This run uses the ASAP7 PDK with modified .lib files. The gates' delay, capacitance and power values were changed, so the results differ from those of the original ASAP7. The other PDK files (.lef, .gds, wire RC) are unchanged.

`src/rtl/bist_runner_if.sv`:
```
// Host/BIST-facing signal bundle for the BIST run sequencer.
interface bist_runner_if #(
    parameter int unsigned CYC_W = 8
);
    logic             req_i;
    logic [1:0]       mode_i;
    logic             busy_o;
    logic             done_o;
    logic [1:0]       result_o;
    logic             fail_o;
    logic             timeout_o;
    logic [CYC_W-1:0] cycles_o;
    logic             bist_start_o;
    logic             bist_sel_o;
    logic             bist_success_i;
    logic [4:0]       bist_duration_i;

    modport master (
        input  req_i, mode_i, bist_success_i, bist_duration_i,
        output busy_o, done_o, result_o, fail_o, timeout_o, cycles_o,
               bist_start_o, bist_sel_o
    );

    modport slave (
        output req_i, mode_i, bist_success_i, bist_duration_i,
        input  busy_o, done_o, result_o, fail_o, timeout_o, cycles_o,
               bist_start_o, bist_sel_o
    );
endinterface

```
`src/rtl/bist_runner.sv`:
```
// Sequences one or two BIST pattern runs: launch, wait for the last vector,
// sample pass/fail, optionally chain pattern 1, then report with a cycle count.
module bist_runner #(
    parameter int unsigned VEC_LEN = 17,
    parameter int unsigned TIMEOUT = 32,
    parameter int unsigned CYC_W   = 8
) (
    input  logic           clk,
    input  logic           rst,
    bist_runner_if.master  bus
);
    localparam int unsigned WAIT_W  = $clog2(TIMEOUT);
    localparam int unsigned DUR_W   = 5;
    localparam logic [CYC_W-1:0] CYC_MAX = '1;

    typedef enum logic [2:0] {
        S_IDLE,
        S_LAUNCH,
        S_WAIT,
        S_SAMPLE,
        S_REPORT
    } state_e;

    state_e              state_q, state_d;
    logic [1:0]          mode_q, mode_d;
    logic                idx_q, idx_d;
    logic [WAIT_W-1:0]   wcnt_q, wcnt_d;
    logic [1:0]          result_q, result_d;
    logic                fail_q, fail_d;
    logic                timeout_q, timeout_d;
    logic [CYC_W-1:0]    cycles_q, cycles_d;
    logic                busy_q, busy_d;
    logic                done_q, done_d;
    logic                start_q, start_d;
    logic                sel_q, sel_d;
    logic                last_vec;

    assign last_vec = (bus.bist_duration_i == DUR_W'(VEC_LEN));

    // State register and registered outputs
    always_ff @(posedge clk) begin
        if (rst) begin
            state_q   <= S_IDLE;
            mode_q    <= '0;
            idx_q     <= 1'b0;
            wcnt_q    <= '0;
            result_q  <= '0;
            fail_q    <= 1'b0;
            timeout_q <= 1'b0;
            cycles_q  <= '0;
            busy_q    <= 1'b0;
            done_q    <= 1'b0;
            start_q   <= 1'b0;
            sel_q     <= 1'b0;
        end else begin
            state_q   <= state_d;
            mode_q    <= mode_d;
            idx_q     <= idx_d;
            wcnt_q    <= wcnt_d;
            result_q  <= result_d;
            fail_q    <= fail_d;
            timeout_q <= timeout_d;
            cycles_q  <= cycles_d;
            busy_q    <= busy_d;
            done_q    <= done_d;
            start_q   <= start_d;
            sel_q     <= sel_d;
        end
    end

    // Next-state and next-output logic
    always_comb begin
        state_d   = state_q;
        mode_d    = mode_q;
        idx_d     = idx_q;
        wcnt_d    = wcnt_q;
        result_d  = result_q;
        fail_d    = fail_q;
        timeout_d = timeout_q;
        cycles_d  = cycles_q;

        unique case (state_q)
            S_IDLE: begin
                if (bus.req_i) begin
                    mode_d    = bus.mode_i;
                    idx_d     = (bus.mode_i == 2'b01);
                    result_d  = '0;
                    fail_d    = 1'b0;
                    timeout_d = 1'b0;
                    cycles_d  = '0;
                    state_d   = S_LAUNCH;
                end
            end
            S_LAUNCH: begin
                wcnt_d  = '0;
                state_d = S_WAIT;
            end
            S_WAIT: begin
                wcnt_d = wcnt_q + WAIT_W'(1);
                // First WAIT cycle may still show the previous run's final count
                if ((wcnt_q != '0) && last_vec) begin
                    state_d = S_SAMPLE;
                end else if (wcnt_q == WAIT_W'(TIMEOUT - 1)) begin
                    timeout_d = 1'b1;
                    fail_d    = 1'b1;
                    state_d   = S_REPORT;
                end
            end
            S_SAMPLE: begin
                result_d[idx_q] = bus.bist_success_i;
                if (!bus.bist_success_i) begin
                    fail_d = 1'b1;
                end
                if (!idx_q && ((mode_q == 2'b10) ||
                               ((mode_q == 2'b11) && bus.bist_success_i))) begin
                    idx_d   = 1'b1;
                    state_d = S_LAUNCH;
                end else begin
                    state_d = S_REPORT;
                end
            end
            S_REPORT: begin
                state_d = S_IDLE;
            end
            default: begin
                state_d = S_IDLE;
            end
        endcase

        if ((state_d != S_IDLE) && (cycles_d != CYC_MAX)) begin
            cycles_d = cycles_d + CYC_W'(1);
        end

        busy_d  = (state_d != S_IDLE);
        done_d  = (state_d == S_REPORT);
        start_d = (state_d == S_LAUNCH);
        sel_d   = idx_d;
    end

    assign bus.busy_o       = busy_q;
    assign bus.done_o       = done_q;
    assign bus.result_o     = result_q;
    assign bus.fail_o       = fail_q;
    assign bus.timeout_o    = timeout_q;
    assign bus.cycles_o     = cycles_q;
    assign bus.bist_start_o = start_q;
    assign bus.bist_sel_o   = sel_q;

endmodule

```
`src/flat_wrapper.sv`:
```
// flat-port wrapper written by rule: the top's interface ports become plain ports
module bist_runner_flat 
#(
    parameter int unsigned VEC_LEN = 17,
    parameter int unsigned TIMEOUT = 32,
    parameter int unsigned CYC_W   = 8
)
  (clk, rst, bus_req_i, bus_mode_i, bus_bist_success_i, bus_bist_duration_i, bus_busy_o, bus_done_o, bus_result_o, bus_fail_o, bus_timeout_o, bus_cycles_o, bus_bist_start_o, bus_bist_sel_o);
  bist_runner_if #(.CYC_W(CYC_W)) bus_i ();
  input  logic clk;
  input  logic rst;
  input wire logic [$bits(bus_i.req_i)-1:0] bus_req_i;
  input wire logic [$bits(bus_i.mode_i)-1:0] bus_mode_i;
  input wire logic [$bits(bus_i.bist_success_i)-1:0] bus_bist_success_i;
  input wire logic [$bits(bus_i.bist_duration_i)-1:0] bus_bist_duration_i;
  output wire logic [$bits(bus_i.busy_o)-1:0] bus_busy_o;
  output wire logic [$bits(bus_i.done_o)-1:0] bus_done_o;
  output wire logic [$bits(bus_i.result_o)-1:0] bus_result_o;
  output wire logic [$bits(bus_i.fail_o)-1:0] bus_fail_o;
  output wire logic [$bits(bus_i.timeout_o)-1:0] bus_timeout_o;
  output wire logic [$bits(bus_i.cycles_o)-1:0] bus_cycles_o;
  output wire logic [$bits(bus_i.bist_start_o)-1:0] bus_bist_start_o;
  output wire logic [$bits(bus_i.bist_sel_o)-1:0] bus_bist_sel_o;
  assign bus_i.req_i = bus_req_i;
  assign bus_i.mode_i = bus_mode_i;
  assign bus_i.bist_success_i = bus_bist_success_i;
  assign bus_i.bist_duration_i = bus_bist_duration_i;
  assign bus_busy_o = bus_i.busy_o;
  assign bus_done_o = bus_i.done_o;
  assign bus_result_o = bus_i.result_o;
  assign bus_fail_o = bus_i.fail_o;
  assign bus_timeout_o = bus_i.timeout_o;
  assign bus_cycles_o = bus_i.cycles_o;
  assign bus_bist_start_o = bus_i.bist_start_o;
  assign bus_bist_sel_o = bus_i.bist_sel_o;
  bist_runner #(.VEC_LEN(VEC_LEN), .TIMEOUT(TIMEOUT), .CYC_W(CYC_W)) u_core (.clk(clk), .rst(rst), .bus(bus_i));
endmodule
```
`config.mk`:
```
export PLATFORM = asap7
export DESIGN_NAME = bist_runner_flat
export DESIGN_NICKNAME = d
export VERILOG_FILES = /design/src/rtl/bist_runner_if.sv /design/src/rtl/bist_runner.sv /design/src/flat_wrapper.sv
export SDC_FILE = /design/constraint.sdc
export NUM_CORES = 1
export LEC_CHECK = 0
export ABC_CLOCK_PERIOD_IN_PS = 370
export BUFFER_PORTS_ARGS = -buffer_cell BUFx2_ASAP7_75t_R
export CAP_MARGIN = 5
export CELL_PAD_IN_SITES_DETAIL_PLACEMENT = 0
export CELL_PAD_IN_SITES_GLOBAL_PLACEMENT = 1
export CORE_MARGIN = 1
export CORE_UTILIZATION = 43
export CORNER = TC
export CTS_CLUSTER_DIAMETER = 20
export CTS_CLUSTER_SIZE = 30
export DETAILED_ROUTE_END_ITERATION = 16
export MAX_ROUTING_LAYER = M5
export PLACE_DENSITY_LB_ADDON = 0.1
export SETUP_SLACK_MARGIN = 2.0
export SLEW_MARGIN = 0
export SYNTH_ARGS = -nofsm -noshare
export SYNTH_HDL_FRONTEND = slang
export SYNTH_SLANG_ARGS = --single-unit
export TC_NLDM_LIB_FILES = /design/modified/asap7sc7p5t_AO_RVT_TT_nldm_211120.lib /design/modified/asap7sc7p5t_INVBUF_RVT_TT_nldm_220122.lib /design/modified/asap7sc7p5t_OA_RVT_TT_nldm_211120.lib /design/modified/asap7sc7p5t_SIMPLE_RVT_TT_nldm_211120.lib /design/modified/asap7sc7p5t_SEQ_RVT_TT_nldm_220123.lib
```
`constraint.sdc`:
```
# times in ps, capacitances in fF
create_clock -name clk -period 370 [get_ports clk]
set_clock_uncertainty 5 [all_clocks]
set_input_delay 55.5 -clock clk [delete_from_list [all_inputs] [get_ports clk]]
set_output_delay 55.5 -clock clk [all_outputs]
set_load 10 [all_outputs]
```
`asap7_excerpts/config.mk`:
```
# From asap7/config.mk (excerpt)
# The design's config.mk overrides what is set with ?=.
export DONT_USE_CELLS          = *x1p*_ASAP7* *xp*_ASAP7*
export DONT_USE_CELLS          += SDF* ICG*
export IO_PLACER_H             ?= M4
export IO_PLACER_V             ?= M5
export PLACE_DENSITY ?= 0.60
export MIN_ROUTING_LAYER       ?= M2
export MIN_CLK_ROUTING_LAYER   ?= M4
export MAX_ROUTING_LAYER       ?= M7
```
`asap7_excerpts/tech.lef`:
```
# From asap7/lef/asap7_tech_1x_201209.lef (excerpt)
LAYER M2
  TYPE ROUTING ;
  DIRECTION HORIZONTAL ;
  WIDTH 0.018 ;
  PITCH 0.045 0.036 ;
END M2
LAYER M3
  TYPE ROUTING ;
  DIRECTION VERTICAL ;
  PITCH 0.036 ;
  WIDTH 0.018 ;
END M3
LAYER M4
  TYPE ROUTING ;
  DIRECTION HORIZONTAL ;
  PITCH 0.048 ;
  WIDTH 0.024 ;
END M4
LAYER M5
  TYPE ROUTING ;
  DIRECTION VERTICAL ;
  PITCH 0.048 ;
  WIDTH 0.024 ;
END M5
LAYER M6
  TYPE ROUTING ;
  DIRECTION HORIZONTAL ;
  PITCH 0.064 ;
  WIDTH 0.032 ;
END M6
LAYER M7
  TYPE ROUTING ;
  DIRECTION VERTICAL ;
  PITCH 0.064 ;
  WIDTH 0.032 ;
  TYPE ROUTING ;
  DIRECTION VERTICAL ;
END M7
# From asap7/lef/asap7sc7p5t_28_R_1x_220121a.lef (excerpt)
SITE asap7sc7p5t
  CLASS CORE ;
  SIZE 0.054 BY 0.270 ;
END asap7sc7p5t
```
`asap7_excerpts/setRC.tcl`:
```
# From asap7/setRC.tcl (excerpt)
# Resistance in kohm and capacitance in fF, per um of wire. Final timing uses extracted values instead.
set_layer_rc -layer M2 -resistance 4.62311E-02 -capacitance 1.84542E-01
set_layer_rc -layer M3 -resistance 3.63251E-02 -capacitance 1.53955E-01
set_layer_rc -layer M4 -resistance 2.03083E-02 -capacitance 1.89434E-01
set_layer_rc -layer M5 -resistance 1.93005E-02 -capacitance 1.71593E-01
set_layer_rc -layer M6 -resistance 1.18619E-02 -capacitance 1.76146E-01
set_layer_rc -layer M7 -resistance 1.25311E-02 -capacitance 1.47030E-01
set_wire_rc -signal -resistance 3.23151E-02 -capacitance 1.73323E-01
set_wire_rc -clock -resistance 5.13971E-02 -capacitance 1.44549E-01
```
`asap7_excerpts/modified/cells.lib`:
```
/* modified .lib (not the original values) */
/* Excerpt of the modified library that the flow read. It holds, for a selection of cell families,
   the type with the most total area after synthesis of run 1. It also covers part of the worst
   setup path after layout of run 1. Delay tables are given for some arcs of that path, cut to the
   rows and columns near its slews and loads. The other tables are samples, cut to their first index
   points. All files have the units and conditions of the first. Other cells, attributes and tables
   are omitted. */
/* /design/modified/asap7sc7p5t_AO_RVT_TT_nldm_211120.lib (modified) */
library (asap7sc7p5t_AO_RVT_TT_nldm_211120) {
  delay_model : table_lookup;
  capacitive_load_unit (1,ff);
  leakage_power_unit : "1pW";
  time_unit : "1ps";
  voltage_unit : "1V";
  input_threshold_pct_fall : 50;
  input_threshold_pct_rise : 50;
  nom_voltage : 0.7;
  output_threshold_pct_fall : 50;
  output_threshold_pct_rise : 50;
  slew_lower_threshold_pct_fall : 10;
  slew_lower_threshold_pct_rise : 10;
  slew_upper_threshold_pct_fall : 90;
  slew_upper_threshold_pct_rise : 90;
  lu_table_template (delay_template_7x7_x1) {
    variable_1 : input_net_transition;
    variable_2 : total_output_net_capacitance;
  }
  cell (AOI21x1_ASAP7_75t_R) {
    area : 0.11664;
    leakage_power () {
      value : 139.655;
    }
    pin (Y) {
      direction : output;
      function : "(!A1 * !B) + (!A2 * !B)";
      max_capacitance : 23.04;
      timing () {
        related_pin : "A1";
        timing_sense : negative_unate;
        timing_type : combinational;
        cell_rise (delay_template_7x7_x1) {
          index_1 ("5, 10, 20");
          index_2 ("0.36, 0.72");
          values ( \
            "7.48383, 8.8834", \
            "8.62616, 10.0125", \
            "10.3306, 11.9994" \
          );
        }
      }
    }
    pin (A1) {
      direction : input;
      capacitance : 1.07914;
    }
    pin (A2) {
      direction : input;
      capacitance : 0.93439;
    }
    pin (B) {
      direction : input;
      capacitance : 1.10034;
    }
  }
}
/* /design/modified/asap7sc7p5t_INVBUF_RVT_TT_nldm_220122.lib (modified) */
library (asap7sc7p5t_INVBUF_RVT_TT_nldm_211120) {
  lu_table_template (delay_template_7x7_x1) {
    variable_1 : input_net_transition;
    variable_2 : total_output_net_capacitance;
  }
  power_lut_template (power_template_7x7_x1) {
    variable_1 : input_transition_time;
    variable_2 : total_output_net_capacitance;
  }
  cell (BUFx2_ASAP7_75t_R) {
    area : 0.0729;
    leakage_power () {
      value : 165.075;
    }
    pin (Y) {
      direction : output;
      function : "A";
      max_capacitance : 92.16;
      timing () {
        related_pin : "A";
        timing_sense : positive_unate;
        timing_type : combinational;
        cell_rise (delay_template_7x7_x1) {
          index_1 ("40, 80");
          index_2 ("5.76, 11.52, 23.04");
          values ( \
            "45.6612, 59.8726, 87.9391", \
            "54.8764, 69.1643, 97.2971" \
          );
        }
      }
    }
    pin (A) {
      direction : input;
      capacitance : 0.619764;
    }
  }
  cell (INVx1_ASAP7_75t_R) {
    area : 0.04374;
    leakage_power () {
      value : 56.7863;
    }
    pin (Y) {
      direction : output;
      function : "!A";
      max_capacitance : 46.08;
      timing () {
        related_pin : "A";
        timing_sense : negative_unate;
        timing_type : combinational;
        cell_rise (delay_template_7x7_x1) {
          index_1 ("40, 80");
          index_2 ("2.88, 5.76");
          values ( \
            "39.8129, 56.3463", \
            "54.6244, 76.5906" \
          );
        }
      }
      internal_power () {
        related_pin : "A";
        rise_power (power_template_7x7_x1) {
          index_1 ("5, 10");
          index_2 ("0.72, 1.44, 2.88");
          values ( \
            "0.0765929, 0.0785969, 0.0799508", \
            "0.0732293, 0.0751199, 0.0756989" \
          );
        }
      }
    }
    pin (A) {
      direction : input;
      capacitance : 0.824504;
    }
  }
}
/* /design/modified/asap7sc7p5t_OA_RVT_TT_nldm_211120.lib (modified) */
library (asap7sc7p5t_OA_RVT_TT_nldm_211120) {
  lu_table_template (delay_template_7x7_x1) {
    variable_1 : input_net_transition;
    variable_2 : total_output_net_capacitance;
  }
  cell (OA21x2_ASAP7_75t_R) {
    area : 0.10206;
    leakage_power () {
      value : 168.931;
    }
    pin (Y) {
      direction : output;
      function : "(A1 * B) + (A2 * B)";
      max_capacitance : 92.16;
      timing () {
        related_pin : "A1";
        timing_sense : positive_unate;
        timing_type : combinational;
        cell_rise (delay_template_7x7_x1) {
          index_1 ("5, 10");
          index_2 ("1.44, 2.88");
          values ( \
            "19.3521, 22.7357", \
            "20.7475, 24.1287" \
          );
        }
      }
    }
    pin (A1) {
      direction : input;
      capacitance : 0.488122;
    }
    pin (A2) {
      direction : input;
      capacitance : 0.514704;
    }
    pin (B) {
      direction : input;
      capacitance : 0.503936;
    }
  }
}
/* /design/modified/asap7sc7p5t_SIMPLE_RVT_TT_nldm_211120.lib (modified) */
library (asap7sc7p5t_SIMPLE_RVT_TT_nldm_211120) {
  lu_table_template (delay_template_7x7_x1) {
    variable_1 : input_net_transition;
    variable_2 : total_output_net_capacitance;
  }
  power_lut_template (power_template_7x7_x1) {
    variable_1 : input_transition_time;
    variable_2 : total_output_net_capacitance;
  }
  cell (AND2x2_ASAP7_75t_R) {
    area : 0.08748;
    leakage_power () {
      value : 143.795;
    }
    pin (Y) {
      direction : output;
      function : "(A * B)";
      max_capacitance : 92.16;
      timing () {
        related_pin : "A";
        timing_sense : positive_unate;
        timing_type : combinational;
        cell_rise (delay_template_7x7_x1) {
          index_1 ("5, 10, 20");
          index_2 ("1.44, 2.88, 5.76");
          values ( \
            "20.7989, 24.6342, 31.2977", \
            "22.0954, 25.9191, 32.6082", \
            "24.5663, 28.3835, 35.0556" \
          );
        }
      }
      internal_power () {
        related_pin : "B";
        rise_power (power_template_7x7_x1) {
          index_1 ("5, 10, 20");
          index_2 ("1.44, 2.88, 5.76");
          values ( \
            "0.0910504, 0.0951725, 0.0993933", \
            "0.0892918, 0.0933686, 0.0976862", \
            "0.086124, 0.08849, 0.0922553" \
          );
        }
      }
    }
    pin (A) {
      direction : input;
      capacitance : 0.45916;
    }
    pin (B) {
      direction : input;
      capacitance : 0.500006;
    }
  }
  cell (NAND2x1_ASAP7_75t_R) {
    area : 0.08748;
    leakage_power () {
      value : 140.503;
    }
    pin (Y) {
      direction : output;
      function : "(!A) + (!B)";
      max_capacitance : 46.08;
      timing () {
        related_pin : "A";
        timing_sense : negative_unate;
        timing_type : combinational;
        cell_rise (delay_template_7x7_x1) {
          index_1 ("5, 10");
          index_2 ("0.72, 1.44");
          values ( \
            "10.9997, 14.1418", \
            "12.818, 16.0632" \
          );
        }
      }
    }
    pin (A) {
      direction : input;
      capacitance : 0.930772;
    }
    pin (B) {
      direction : input;
      capacitance : 0.930911;
    }
  }
  cell (NOR2x1_ASAP7_75t_R) {
    area : 0.08748;
    leakage_power () {
      value : 122.274;
    }
    pin (Y) {
      direction : output;
      function : "(!A * !B)";
      max_capacitance : 46.08;
      timing () {
        related_pin : "A";
        timing_sense : negative_unate;
        timing_type : combinational;
        cell_rise (delay_template_7x7_x1) {
          index_1 ("5, 10, 20");
          index_2 ("0.72, 1.44, 2.88");
          values ( \
            "7.88173, 10.2644, 14.9582", \
            "9.15863, 11.5601, 16.2783", \
            "11.186, 13.8582, 18.6017" \
          );
        }
      }
    }
    pin (A) {
      direction : input;
      capacitance : 1.20163;
    }
    pin (B) {
      direction : input;
      capacitance : 1.22062;
    }
  }
  cell (OR2x2_ASAP7_75t_R) {
    area : 0.08748;
    leakage_power () {
      value : 190.736;
    }
    pin (Y) {
      direction : output;
      function : "(A) + (B)";
      max_capacitance : 92.16;
      timing () {
        related_pin : "A";
        timing_sense : positive_unate;
        timing_type : combinational;
        cell_rise (delay_template_7x7_x1) {
          index_1 ("5, 10");
          index_2 ("1.44, 2.88, 5.76");
          values ( \
            "22.4281, 26.5177, 33.8335", \
            "24.5666, 28.6756, 35.9947" \
          );
        }
      }
    }
    pin (A) {
      direction : input;
      capacitance : 0.60806;
    }
    pin (B) {
      direction : input;
      capacitance : 0.624917;
    }
  }
  cell (XNOR2x1_ASAP7_75t_R) {
    area : 0.17496;
    leakage_power () {
      value : 250.936;
    }
    pin (Y) {
      direction : output;
      function : "(A * B) + (!A * !B)";
      max_capacitance : 46.08;
      timing () {
        related_pin : "A";
        timing_sense : positive_unate;
        timing_type : combinational;
        when : "B";
        cell_rise (delay_template_7x7_x1) {
          index_1 ("5, 10, 20");
          index_2 ("0.72, 1.44");
          values ( \
            "17.9167, 19.9365", \
            "19.251, 21.182", \
            "22.1608, 24.082" \
          );
        }
      }
    }
    pin (A) {
      direction : input;
      capacitance : 1.70191;
    }
    pin (B) {
      direction : input;
      capacitance : 1.69831;
    }
  }
}
/* /design/modified/asap7sc7p5t_SEQ_RVT_TT_nldm_220123.lib (modified) */
library (asap7sc7p5t_SEQ_RVT_TT_nldm_220123) {
  lu_table_template (delay_template_7x7) {
    variable_1 : input_net_transition;
    variable_2 : total_output_net_capacitance;
  }
  power_lut_template (passive_power_template_7x1) {
    variable_1 : input_transition_time;
  }
  cell (DFFHQNx1_ASAP7_75t_R) {
    area : 0.2916;
    leakage_power () {
      value : 369.877;
    }
    pin (QN) {
      direction : output;
      function : "IQN";
      max_capacitance : 46.08;
      timing () {
        related_pin : "CLK";
        timing_sense : non_unate;
        timing_type : rising_edge;
        cell_fall (delay_template_7x7) {
          index_1 ("40, 80");
          index_2 ("1.44, 2.88, 5.76");
          values ( \
            "60.0435, 68.1905, 80.3737", \
            "67.6253, 75.7767, 87.9674" \
          );
        }
      }
    }
    pin (CLK) {
      direction : input;
      capacitance : 0.602915;
      internal_power () {
        when : "(!D * !QN)";
        fall_power (passive_power_template_7x1) {
          index_1 ("5, 10, 20");
          values ( \
            "0.470546, 0.467732, 0.462895" \
          );
        }
      }
    }
    pin (D) {
      direction : input;
      capacitance : 0.709704;
    }
    ff (IQN,IQNN) {
      clocked_on : "CLK";
      next_state : "!D";
    }
  }
}
```
# results with the modified .lib
# ---- Word-level counts from Yosys, hierarchy flattened
# Index checks and enable logic that the tools add are counted.
dict set report totals {
  ff_bits 26
  latch_bits 0
  mem_bits_rw 0
  mem_bits_ro 0
  output_inout_bits 16
  wordCells 73
  memories 0
}
dict set report op_classes {
  add_sub_neg 2
  mul 0
  n_div 0
  order_cmp 2
  n_eq_ne 16
  n_shift 0
  muxes 23
  n_bitwise 0
  n_reduce_logical 19
}
# cell count
set op_table {}
lappend op_table {{2-to-1 mux 8 bit} 3}
lappend op_table {{2-to-1 mux 3 bit} 4}
lappend op_table {{one-hot mux 3 bit (4 select lines)} 1}
lappend op_table {{== test 5 bit, second input constant} 2}
lappend op_table {{one-hot mux 5 bit (2 select lines)} 1}
lappend op_table {{adder 8 x 1 -> 8 bit, second input constant} 1}
lappend op_table {{inequality test 8 bit, second input constant} 1}
lappend op_table {{2-to-1 mux 1 bit} 7}
lappend op_table {{== test 3 x 1 -> 1 bit, second input constant} 2}
lappend op_table {{== test 3 x 2 -> 1 bit, second input constant} 2}
lappend op_table {{inequality test 2 bit, second input constant} 3}
lappend op_table {{nonzero test 2 bit} 3}
lappend op_table {{nonzero test 3 bit} 2}
lappend op_table {{adder 5 x 1 -> 5 bit, second input constant} 1}
lappend op_table {{logical AND 1 bit} 5}
lappend op_table {{AND reduction 5 bit} 1}
lappend op_table {{nonzero test 5 bit} 1}
lappend op_table {{== test 2 bit, second input constant} 2}
lappend op_table {{inequality test 2 x 1 -> 1 bit, second input constant} 2}
lappend op_table {{one-hot mux 1 bit (2 select lines)} 2}
lappend op_table {{one-hot mux 2 bit (2 select lines)} 1}
lappend op_table {{AND reduction 2 bit} 2}
lappend op_table {{AND reduction 4 bit} 1}
lappend op_table {{== test 3 bit, second input constant} 1}
lappend op_table {{other kinds (11)} 11}

# ---- Depth between registers and ports, before layout
# Gate-level depths: netlist of run 1.
dict set report depth {
  ltp_word 9
  ltp_mapped 6
  ltp_nobuf 5
}

# ---- Worst setup path after synthesis of run 1
# No wires, ideal clock.
dict set report synth_path {
  path_type {register -> register}
  start {register u_core.bus.done_o (netlist name)}
  end {register u_core.cycles_q[6] (netlist: u_core.bus.cycles_o[6])}
  setup_ps 17.5
  t_arrival_ps 274.7
  required_time_ps 347.5
  path_slack_ps 72.8
  path_stages_with_launch 6
  path_cell_list {DFFHQNx1 INVx1 AO211x2 OR3x2 AND3x1 OA21x2}
}
# item line_no
set synth_lines {}
lappend synth_lines {{to (signal assigned)} bist_runner.sv:63} ;# cycles_q <= cycles_d;
lappend synth_lines {{to (decl)} bist_runner.sv:31} ;# logic [CYC_W-1:0] cycles_q, cycles_d;

# ---- Worst setup path after layout of run 1
dict set report layout_path {
  start {register u_core.done_q (netlist: u_core.bus.done_o)}
  end {output port bus_done_o}
}
# item line_no
set layout_lines {}
lappend layout_lines {{from (decl)} bist_runner.sv:33} ;# logic done_q, done_d;
lappend layout_lines {{from (signal assigned)} bist_runner.sv:65} ;# done_q <= done_d;
lappend layout_lines {{to (decl)} flat_wrapper.sv:17} ;# output wire logic [$bits(bus_i.done_o)-1:0] bus_done_o;
# No word-level cell between the ends.

# ---- Use of the excerpt's cells after synthesis of run 1
# cell count total_area_um2
set synth_cells_by_type {}
lappend synth_cells_by_type {DFFHQNx1 25 7.290}
lappend synth_cells_by_type {INVx1 27 1.181}
lappend synth_cells_by_type {AND2x2 10 0.875}
lappend synth_cells_by_type {NAND2x1 9 0.787}
lappend synth_cells_by_type {AOI21x1 6 0.700}
lappend synth_cells_by_type {NOR2x1 8 0.700}
lappend synth_cells_by_type {OA21x2 6 0.612}
lappend synth_cells_by_type {OR2x2 7 0.612}
lappend synth_cells_by_type {BUFx2 6 0.437}
lappend synth_cells_by_type {XNOR2x1 2 0.350}
lappend synth_cells_by_type {{types not in the excerpt (19)} 50 5.847}
lappend synth_cells_by_type {{all cells} 156 19.391}

# ---- Worst setup path after layout of run 1, arc by arc
# Loads are pin plus wire capacitance. Wire resistance can move a delay away from a plain table lookup.
dict set report layout_path_start {
  path_type {register -> output}
  launch_clock_arrival_ps 67.2
}
# cell arc edges input_wire_delay_ps in_slew_ps output_load_fF arc_delay_ps out_arrival_ps
set layout_arcs {}
lappend layout_arcs {DFFHQNx1 CLK->QN rise->fall 0.0 62.1 5.36 82.6 149.8}
lappend layout_arcs {INVx1 A->Y fall->rise 0.3 51.7 2.88 44.1 194.1}
lappend layout_arcs {BUFx2 A->Y rise->rise 0.2 52.5 10.19 59.0 253.3}
dict set report layout_path_end {
  t_arrival_ps 254.3
  required_time_ps 309.5
  path_slack_ps 55.2
}

# results with the modified .lib
==> impl_metrics.ini, run 1 <==
[outcome]
outcome = finished, final reports clean

[placement]
io_buffers = 26
hpwl_um = 265
place_congestion = 0.548

[hold_path]
hold_class = input port to register
hold_depth = 3

[yosys]
synth.avg_cell_area_um2 = 0.124
synth_top_area_share_pct = 37.6
synth-main-ff-cell = DFFHQNx1
synth-seq-cells = 25
syn-instance-count = 156
synth_cell_types = 29
synthesis.area_um2 = 19.4
synth-seq-area-share_pct = 37.6
yosys.area.top_type = DFFHQNx1
synth-async-reset-ratio_pct = 0
synth_nets = 167
synth_area_leaders = DFFHQNx1 (38%), INVx1 (6.1%), AND2x2 (4.5%)
ys_warn_count = 1

[cts]
cts_resized = 0
cts_hold_buf = 0
postCtsSetupRepairBufs = 0
cts_buffers = 3
htree_levels = 1
cts_tree = built
clk_path_buf_depth = 2
clk_pin_slew_ps = 62
cts_num_sinks = 25
cts-root-buf = BUFx2
clk_latency_ps = 67

[finish]
multiInputGateArea_um2 = 10.2
drive_above_1_share_pct = 38.0
fillers = 237
diodes = 0
seqCellArea_um2 = 7.29
nets = 191
final_core_util_pct = 51.9
area_growth_pct = 15.2

[pwr]
leakage_nw = 25.1
peakVddDrop_uv = 1400
power.density_nw_per_um2 = 6320

[sta]
finalHoldViolCount = 0
tightest_slew_ps = 123
slew_headroom_pct = 61.5
setup-violations-final = 0
rsz0062_at_grt = false
fin_setup_tns_ps = 0
max_freq_mhz = 3180
fin_crit_ps = 315
maxSlewViolCount = 0
period_share_pct = 85.1

[critical_path]
critical_path_arrival_ps = 254
r2r_cells = 5
ff2ff_setup_slack_ps = 66
end_kind = primary output
cpPeakStageDelay_ps = 83
crit_fanout = 7
path_class = register to primary output
rr_endpoint = u_core.bus.cycles_o[3]$_SDFF_PP0_
r2r_start = u_core.bus.done_o$_SDFF_PP0_
cp-start-kind = register
endpoint = bus_done_o
worstPathRequired_ps = 310
path_cells = INVx1, BUFx2
critPathSlowestCell = DFFHQNx1
startpoint = u_core.bus.done_o$_SDFF_PP0_

[detailed_routing]
route.detailed.drc = 0
drt_iter0_drc = 31
firstDrtPassIters = 3
via_per_inst = 5.67
detail-route-antenna-nets = 0
wl_m2_um = 149
m3WireLength_um = 145
drt-total-wl_um = 329
vias = 1287
wl_per_cell_um = 1.45
wl_m4_um = 20

[floorplan]
num_rows = 24
initial_core_util_pct = 45.1
core_um2 = 43.0
die_h_um = 8.72
ios = 27
dieArea_um2 = 76.0
die_w_um = 8.72

[global_route]
overflow = 0
grt_pass1_wl_um = 572
grtUsageTotal_pct = 7.46
grt_max_degree = 15
grt_pass1_vias = 1290

[run]
maxCapViolCount = 0
## per-stage QoR
step / cells / power, W / setup WS [ps] / instance area [um^2] / hold WS, ps
2_1_floorplan: 156 / 0.000103 / 72.8 / 19.4 / 57.0
3_3_place_gp: 223 / 0.000107 / 82.7 / 22.0 / 61.0
3_5_place_dp: 223 / 0.000107 / 78.5 / 22.0 / 60.6
4_1_cts: 227 / 0.000142 / 53.9 / 22.3 / 8.79
5_1_grt: 227 / 0.000146 / 46.5 / 22.3 / 6.35
6_report: 227 / 0.000141 / 55.2 / 22.3 / 9.64
## power by group
part | total, W | internal (W) | switching [W]
sequential | 0.0000724 | 0.0000689 | 0.00000350
clock | 0.0000375 | 0.00000875 | 0.0000287
combinational | 0.0000314 | 0.00000966 | 0.0000217
total | 0.000141 | 0.0000873 | 0.0000539
## cell families (layout without fill, tap and decap cells)
logic type	after synthesis	count (layout)	share of synthesized area, %
and+or+nand+nor	62	62	30.1
AOI/OAI and AO/OA	30	30	19.0
buffers and inverters	35	58	9.85
DFF	25	25	37.6
xor gates and xnor gates	4	4	3.46
## layout by cell type (no fill, tap or decap)
master	synthesis	routed
OA31x2	1	1
BUFx3	0	1
NAND2x1	9	9
OAI22x1	2	2
AND2x4	1	1
AO32x1	1	1
BUFx2	6	30
OR2x2	7	7
AOI211x1	1	1
AOI21x1	6	6
XNOR2x2	2	2
AO21x1	3	3
AND2x2	10	10
NOR2x1	8	8
OR3x1	7	7
OR3x2	2	2
OA21x2	6	6
OAI21x1	3	3
AND3x1	10	10
OA211x2	5	5
INVx1	27	27
OR4x1	3	3
DFFHQNx1	25	25
AO221x1	1	1
XNOR2x1	2	2
AND4x2	1	1
AO211x2	1	1
AND5x2	1	1
AND4x1	3	3
## critical path: cells and delay by family, from the launching register on
kind / cells / cell delay, ps
buffers and inverters: 2 / 103
flip-flops: 1 / 83
## synth_stat cells (3+ instances only)
cell and count:
BUFx2 6, AO21x1 3, OR4x1 3, OA211x2 5, AOI21x1 6, AND2x2 10, DFFHQNx1 25, INVx1 27
OR3x1 7, OR2x2 7, AND3x1 10, NOR2x1 8, AND4x1 3, OAI21x1 3, NAND2x1 9, OA21x2 6
## worst min-delay path by stage
stage                                  startpoint                                  end  slack (ps)
floorplan           u_core.wcnt_q[4]$_SDFFE_PP0P_        u_core.wcnt_q[4]$_SDFFE_PP0P_          57
global placement    u_core.wcnt_q[4]$_SDFFE_PP0P_        u_core.wcnt_q[4]$_SDFFE_PP0P_          61
detailed placement  u_core.wcnt_q[4]$_SDFFE_PP0P_        u_core.wcnt_q[4]$_SDFFE_PP0P_          61
CTS                            bus_bist_success_i  u_core.bus.result_o[1]$_SDFFE_PP0P_           9
global route                        bus_mode_i[1]        u_core.mode_q[1]$_SDFFE_PP0P_           6
finish                         bus_bist_success_i  u_core.bus.result_o[1]$_SDFFE_PP0P_          10
## layout make-up
cell class | count | share of cell area (%)
well taps | 48 | 6.27
flip-flops and latches | 25 | 32.6
inverters | 27 | 5.29
multi-input cells | 96 | 45.6
clock buffers | 4 | 1.31
repair buffers | 27 | 8.88
## routing by layer
layer	global-route usage (%)	share of wire, %	vias to the layer above
M7	-	0	-
M6	-	0	0
M5	2.64	4.3	0
M4	1.66	6.1	16
M3	10.7	44	59
M2	13.1	45	658
M1	-	-	554
## state kept, by name (all words and copies together), names as in the netlist, 2 cells and up
register             cells
u_core.bus.cycles_o      8
u_core.mode_q            2
u_core.bus.result_o      2
u_core.wcnt_q            5
u_core.state_q           2
Note: power is estimated with default switching activity, not from simulation.
==> run 2, diff against run 1 <==
--- a/config.mk
+++ b/config.mk
@@ -5,7 +5,7 @@
 export SDC_FILE = /design/constraint.sdc
 export NUM_CORES = 1
 export LEC_CHECK = 0
-export ABC_CLOCK_PERIOD_IN_PS = 370
+export ABC_CLOCK_PERIOD_IN_PS = 295
 export BUFFER_PORTS_ARGS = -buffer_cell BUFx2_ASAP7_75t_R
 export CAP_MARGIN = 5
 export CELL_PAD_IN_SITES_DETAIL_PLACEMENT = 0
==> constraint.sdc (replaced) <==
# times in ps, capacitances in fF
create_clock -name clk -period 295 [get_ports clk]
set_clock_uncertainty 5 [all_clocks]
set_input_delay 44.25 -clock clk [delete_from_list [all_inputs] [get_ports clk]]
set_output_delay 44.25 -clock clk [all_outputs]
set_load 10 [all_outputs]
# results with the modified .lib
==> impl_metrics.ini, run 2 (synthesized netlist as in run 1, its figures left out) <==
[outcome]
outcome = finished, final reports clean

[finish]
nets = 204
fillers = 247
area_growth_pct = 21.5
largest_reg_flops = 8
stdcell_area_um2 = 23.6
diodes = 0
mostFrequentLayoutCell = BUFx2
drive_above_1_share_pct = 42.7
final_core_util_pct = 54.7
layout_common_cells = BUFx2 (29), INVx1 (26), DFFHQNx1 (25), BUFx3 (14)

[cts]
htree_levels = 1
clk_latency_ps = 67
cts_num_sinks = 25
cts_buffers = 3
cts_tree = built
clk_path_buf_depth = 2
cts-root-buf = BUFx2
clk_pin_slew_ps = 60

[critical_path]
ff2ff_setup_slack_ps = 9
critical_path_arrival_ps = 337
startpoint = u_core.bus.done_o$_SDFF_PP0_
r2r_start = u_core.bus.done_o$_SDFF_PP0_
r2r_cells = 6
path_cells = BUFx3, AND4x1, OR3x2, AND5x2, XNOR2x1, AND2x4
end_kind = register
rr_endpoint = u_core.bus.cycles_o[3]$_SDFF_PP0_
worstPathRequired_ps = 347
critPathSlowestCell = DFFHQNx1
cpPeakStageDelay_ps = 66
cp-start-kind = register
endpoint = u_core.bus.cycles_o[3]$_SDFF_PP0_
path_class = register to register
crit_fanout = 5

[detailed_routing]
drt_iter0_drc = 18
route.detailed.drc = 0
via_per_inst = 5.73
detail-route-antenna-nets = 0
drt-total-wl_um = 337
vias = 1374
wl_m4_um = 24
wl_per_cell_um = 1.40
firstDrtPassIters = 2
m3WireLength_um = 153
wl_m2_um = 147

[floorplan]
die_w_um = 8.72
ios = 27
core_um2 = 43.0
die_h_um = 8.72
dieArea_um2 = 76.0
num_rows = 24
initial_core_util_pct = 45.1

[run]
maxCapViolCount = 0

[sta]
finalHoldViolCount = 0
period_share_pct = 96.8
max_freq_mhz = 3500
setup-violations-final = 0
worst_hold_slack_ps = 0.583
rsz0062_at_grt = false
fin_crit_ps = 286
maxSlewViolCount = 0
tightest_slew_ps = 122
fin_setup_tns_ps = 0
slew_headroom_pct = 61.7

[global_route]
grt_pass1_wl_um = 578
overflow = 0
grt_max_degree = 15
grtUsageTotal_pct = 7.54
grt_pass1_vias = 1367

[pwr]
clock_power_share_pct = 26.0
internal_power_w = 0.000111
leakage_nw = 28.3
p_sw_w = 0.0000674
peakVddDrop_uv = 1950
power_frac_seq_pct = 50.6
p_comb_share_pct = 23.3
power.density_nw_per_um2 = 7560
finalPower_w = 0.000178
swShare_pct = 37.8

[placement]
place_area_um2 = 22.8
hpwl_um = 271
place_congestion = 0.547
io_buffers = 26

[hold_path]
hold_class = input port to register
run 2: cell types whose count changed in the layout (fill, tap and decap cells not counted):
cell,delta
BUFx2,-1
BUFx3,+13
BUFx6f,+1
INVx1,-1
INVx2,+1
run 2: what timing repair did:
action | in CTS | in global routing
setup buffers | 1 | 2
hold buffers | 2 | 0
gates resized for setup | 1 | 3
setup endpoints to repair | 2 | 4
endpoints found under the hold margin | 2 | 0
run 2: power groups by stage:
stage	Combinational, W	Clock (W)	Sequential, W
final	0.0000416	0.0000464	0.0000902
after global routing	0.0000435	0.0000497	0.0000906
after CTS	0.0000416	0.0000473	0.0000903
after detailed placement	0.0000410	0	0.0000940
after global placement	0.0000409	0	0.0000939
after floorplan	0.0000347	0	0.0000939
run 2: cell type report:
cell class	count	area [um^2]	share of cell area [%]
multi-input combinational	96	10.2	43.3
sequential	25	7.29	30.9
timing repair buffer	40	3.19	13.6
tap	48	1.40	5.94
inverter	27	1.20	5.07
clock buffer	4	0.292	1.24
run 2: per-stage QoR:
step | instances | worst slack, ps
after global placement | 231 | 23.0
after detailed placement | 231 | 20.9
after global routing | 240 | 0.387
after floorplan | 156 | 14.0
final | 240 | 9.44
after CTS | 238 | 1.10
run 2: worst min-delay path by stage:
stage / cells after the start / to / startpoint
global placement: 1 / u_core.wcnt_q[4]$_SDFFE_PP0P_ / u_core.wcnt_q[4]$_SDFFE_PP0P_
global route: 2 / u_core.bus.result_o[1]$_SDFFE_PP0P_ / rst
floorplan: 2 / u_core.bus.result_o[1]$_SDFFE_PP0P_ / bus_bist_success_i
CTS: 2 / u_core.bus.result_o[1]$_SDFFE_PP0P_ / rst
detailed placement: 1 / u_core.wcnt_q[4]$_SDFFE_PP0P_ / u_core.wcnt_q[4]$_SDFFE_PP0P_
finish: 2 / u_core.bus.result_o[1]$_SDFFE_PP0P_ / rst
run 2: per-layer routing:
layer	vias to the layer above	share of wire, %	track usage (%)
M7	-	0	-
M6	0	0	-
M5	0	3.3	2.30
M4	13	7.1	1.50
M3	64	45	11.2
M2	716	44	13.3
M1	581	-	-
run 2: worst max-delay path, delay by kind of cell, from the launching register on:
kind | cells | cell delay (ps)
xor gates and xnor gates | 1 | 22
and+or+nand+nor | 4 | 152
buffers and inverters | 1 | 29
DFF | 1 | 66
==> run 3, diff against run 2 <==
--- a/config.mk
+++ b/config.mk
@@ -6,19 +6,19 @@
 export NUM_CORES = 1
 export LEC_CHECK = 0
 export ABC_CLOCK_PERIOD_IN_PS = 295
-export BUFFER_PORTS_ARGS = -buffer_cell BUFx2_ASAP7_75t_R
 export CAP_MARGIN = 5
 export CELL_PAD_IN_SITES_DETAIL_PLACEMENT = 0
 export CELL_PAD_IN_SITES_GLOBAL_PLACEMENT = 1
 export CORE_MARGIN = 1
-export CORE_UTILIZATION = 43
+export CORE_UTILIZATION = 48
 export CORNER = TC
-export CTS_CLUSTER_DIAMETER = 20
 export CTS_CLUSTER_SIZE = 30
 export DETAILED_ROUTE_END_ITERATION = 16
+export DONT_BUFFER_PORTS = 1
 export MAX_ROUTING_LAYER = M5
 export PLACE_DENSITY_LB_ADDON = 0.1
 export SETUP_SLACK_MARGIN = 2.0
+export SKIP_LAST_GASP = 1
 export SLEW_MARGIN = 0
 export SYNTH_ARGS = -nofsm -noshare
 export SYNTH_HDL_FRONTEND = slang
# results with the modified .lib
==> impl_metrics.ini, run 3 (synthesized netlist as in run 1, its figures left out) <==
[critical_path]
path_delay_family = buffers and inverters
critical_path_arrival_ps = 235
path_cells = BUFx3, INVx1, BUFx6f
cp-start-kind = register
cpPeakStageDelay_ps = 65
worst-path-buf-inv = 3
path_class = register to primary output
end_kind = primary output
crit_fanout = 3
worstPathRequired_ps = 246
critPathSlowestCell = DFFHQNx1

[sta]
period_share_pct = 96.3
rsz0062_at_grt = false
fin_ws_ps = 11.0
fin_crit_ps = 284
setup-violations-final = 0
max_freq_mhz = 3520
maxSlewViolCount = 0
tightest_slew_ps = 138
slew_headroom_pct = 57.0
fin_setup_tns_ps = 0
finalHoldViolCount = 0

[pwr]
swShare_pct = 37.6
clock_power_share_pct = 26.2
internal_power_w = 0.000110
power_frac_seq_pct = 50.5
peakVddDrop_uv = 2740
power.density_nw_per_um2 = 7810
leakage_nw = 27.0
p_sw_w = 0.0000665
p_comb_share_pct = 23.3

[finish]
diodes = 0
drive_above_1_share_pct = 38.5
mostFrequentLayoutCell = INVx1
fin_cells = 225
stdcell_area_um2 = 22.6
layout_common_cells = INVx1 (26), DFFHQNx1 (25), BUFx3 (18), BUFx2 (12)
nets = 191
final_core_util_pct = 57.6
area_growth_pct = 16.6
largest_reg_flops = 8

[global_route]
grt_pass1_wl_um = 559
grt_pass1_vias = 1268
overflow = 0
grt_max_degree = 15
grtUsageTotal_pct = 8.10

[floorplan]
dieArea_um2 = 69.8
die_w_um = 8.36
die_h_um = 8.36
num_rows = 23
ios = 27
core_um2 = 39.2
initial_core_util_pct = 49.4

[cts]
clk_latency_ps = 67
postCtsSetupRepairBufs = 0
clk_path_buf_depth = 2
clk_pin_slew_ps = 60
cts_buffers = 3
cts_tree = built
cts-root-buf = BUFx2
htree_levels = 1
cts_num_sinks = 25

[detailed_routing]
detail-route-antenna-nets = 0
route.detailed.drc = 0
via_per_inst = 5.83
drt_iter0_drc = 2
wl_per_cell_um = 1.44
drt-total-wl_um = 325
vias = 1312
firstDrtPassIters = 2

[placement]
hpwl_um = 260
io_buffers = 0
pre_cts_ws_ps = 21.3
dp_cells = 213
place_area_um2 = 21.7
place_congestion = 0.531

[hold_path]
hold_class = input port to register

[run]
maxCapViolCount = 0

[outcome]
outcome = finished, final reports clean
==> run 3: cell count changes in the layout (fill, tap and decap cells not counted) <==
cell   delta
BUFx2    -17
BUFx3     +4
==> run 3: routing by layer <==
layer | routed length, um | global-route usage (%) | share of wire [%]
M7 | 0 | - | 0
M6 | 0 | - | 0
M5 | 12 | 2.35 | 3.7
M4 | 20 | 1.81 | 6.2
M3 | 153 | 11.8 | 47
M2 | 139 | 14.4 | 43
==> run 3: area by class of cell <==
| cell class | count | area (um^2) |
|---|---|---|
| inverters | 27 | 1.20 |
| repair buffers | 27 | 2.30 |
| flip-flops and latches | 25 | 7.29 |
| well taps | 46 | 1.34 |
| multi-input cells | 96 | 10.2 |
| fillers | 209 | 16.6 |
| clock buffers | 4 | 0.292 |
==> run 3: through the flow <==
step / power (W) / hold slack (ps)
6_report: 0.000177 / 2.57
3_3_place_gp: 0.000131 / 36.0
2_1_floorplan: 0.000129 / 49.1
3_5_place_dp: 0.000131 / 36.2
4_1_cts: 0.000177 / 0.151
5_1_grt: 0.000182 / 1.21
==> run 3: timing repair <==
item,CTS,global route
hold buffers,5,3
gates resized for setup,0,1
endpoints found under the hold margin,14,3
setup endpoints to repair,0,1
==> run 3: final timing paths <==
path | from | to | depth (start not counted) | slack [ps]
hold reg to reg | u_core.wcnt_q[4]$_SDFFE_PP0P_ | u_core.wcnt_q[4]$_SDFFE_PP0P_ | 1 | 63
setup / recovery | u_core.bus.cycles_o[6]$_SDFF_PP0_ | bus_cycles_o[6] | 3 | 11
hold / removal | bus_mode_i[0] | u_core.idx_q$_SDFFE_PP0P_ | 3 | 3
setup reg to reg | u_core.state_q[1]$_SDFF_PP0_ | u_core.bus.cycles_o[4]$_SDFF_PP0_ | 6 | 12
==> run 3: power by group through the flow <==
stage          clock (W)  combinational [W]  sequential (W)
4_1_cts        0.0000473          0.0000409       0.0000892
6_report       0.0000463          0.0000411       0.0000892
3_5_place_dp           0          0.0000384       0.0000929
5_1_grt        0.0000495          0.0000435       0.0000895
3_3_place_gp           0          0.0000384       0.0000928
2_1_floorplan          0          0.0000347       0.0000939
==> run 3: worst reg2reg max path: stages (launching register included) <==
cell,delay (ps)
DFFHQNx1,64
AND4x1,56
BUFx3,51
NOR2x1,21
AND3x1,21
OR3x1,37
AOI21x1,12
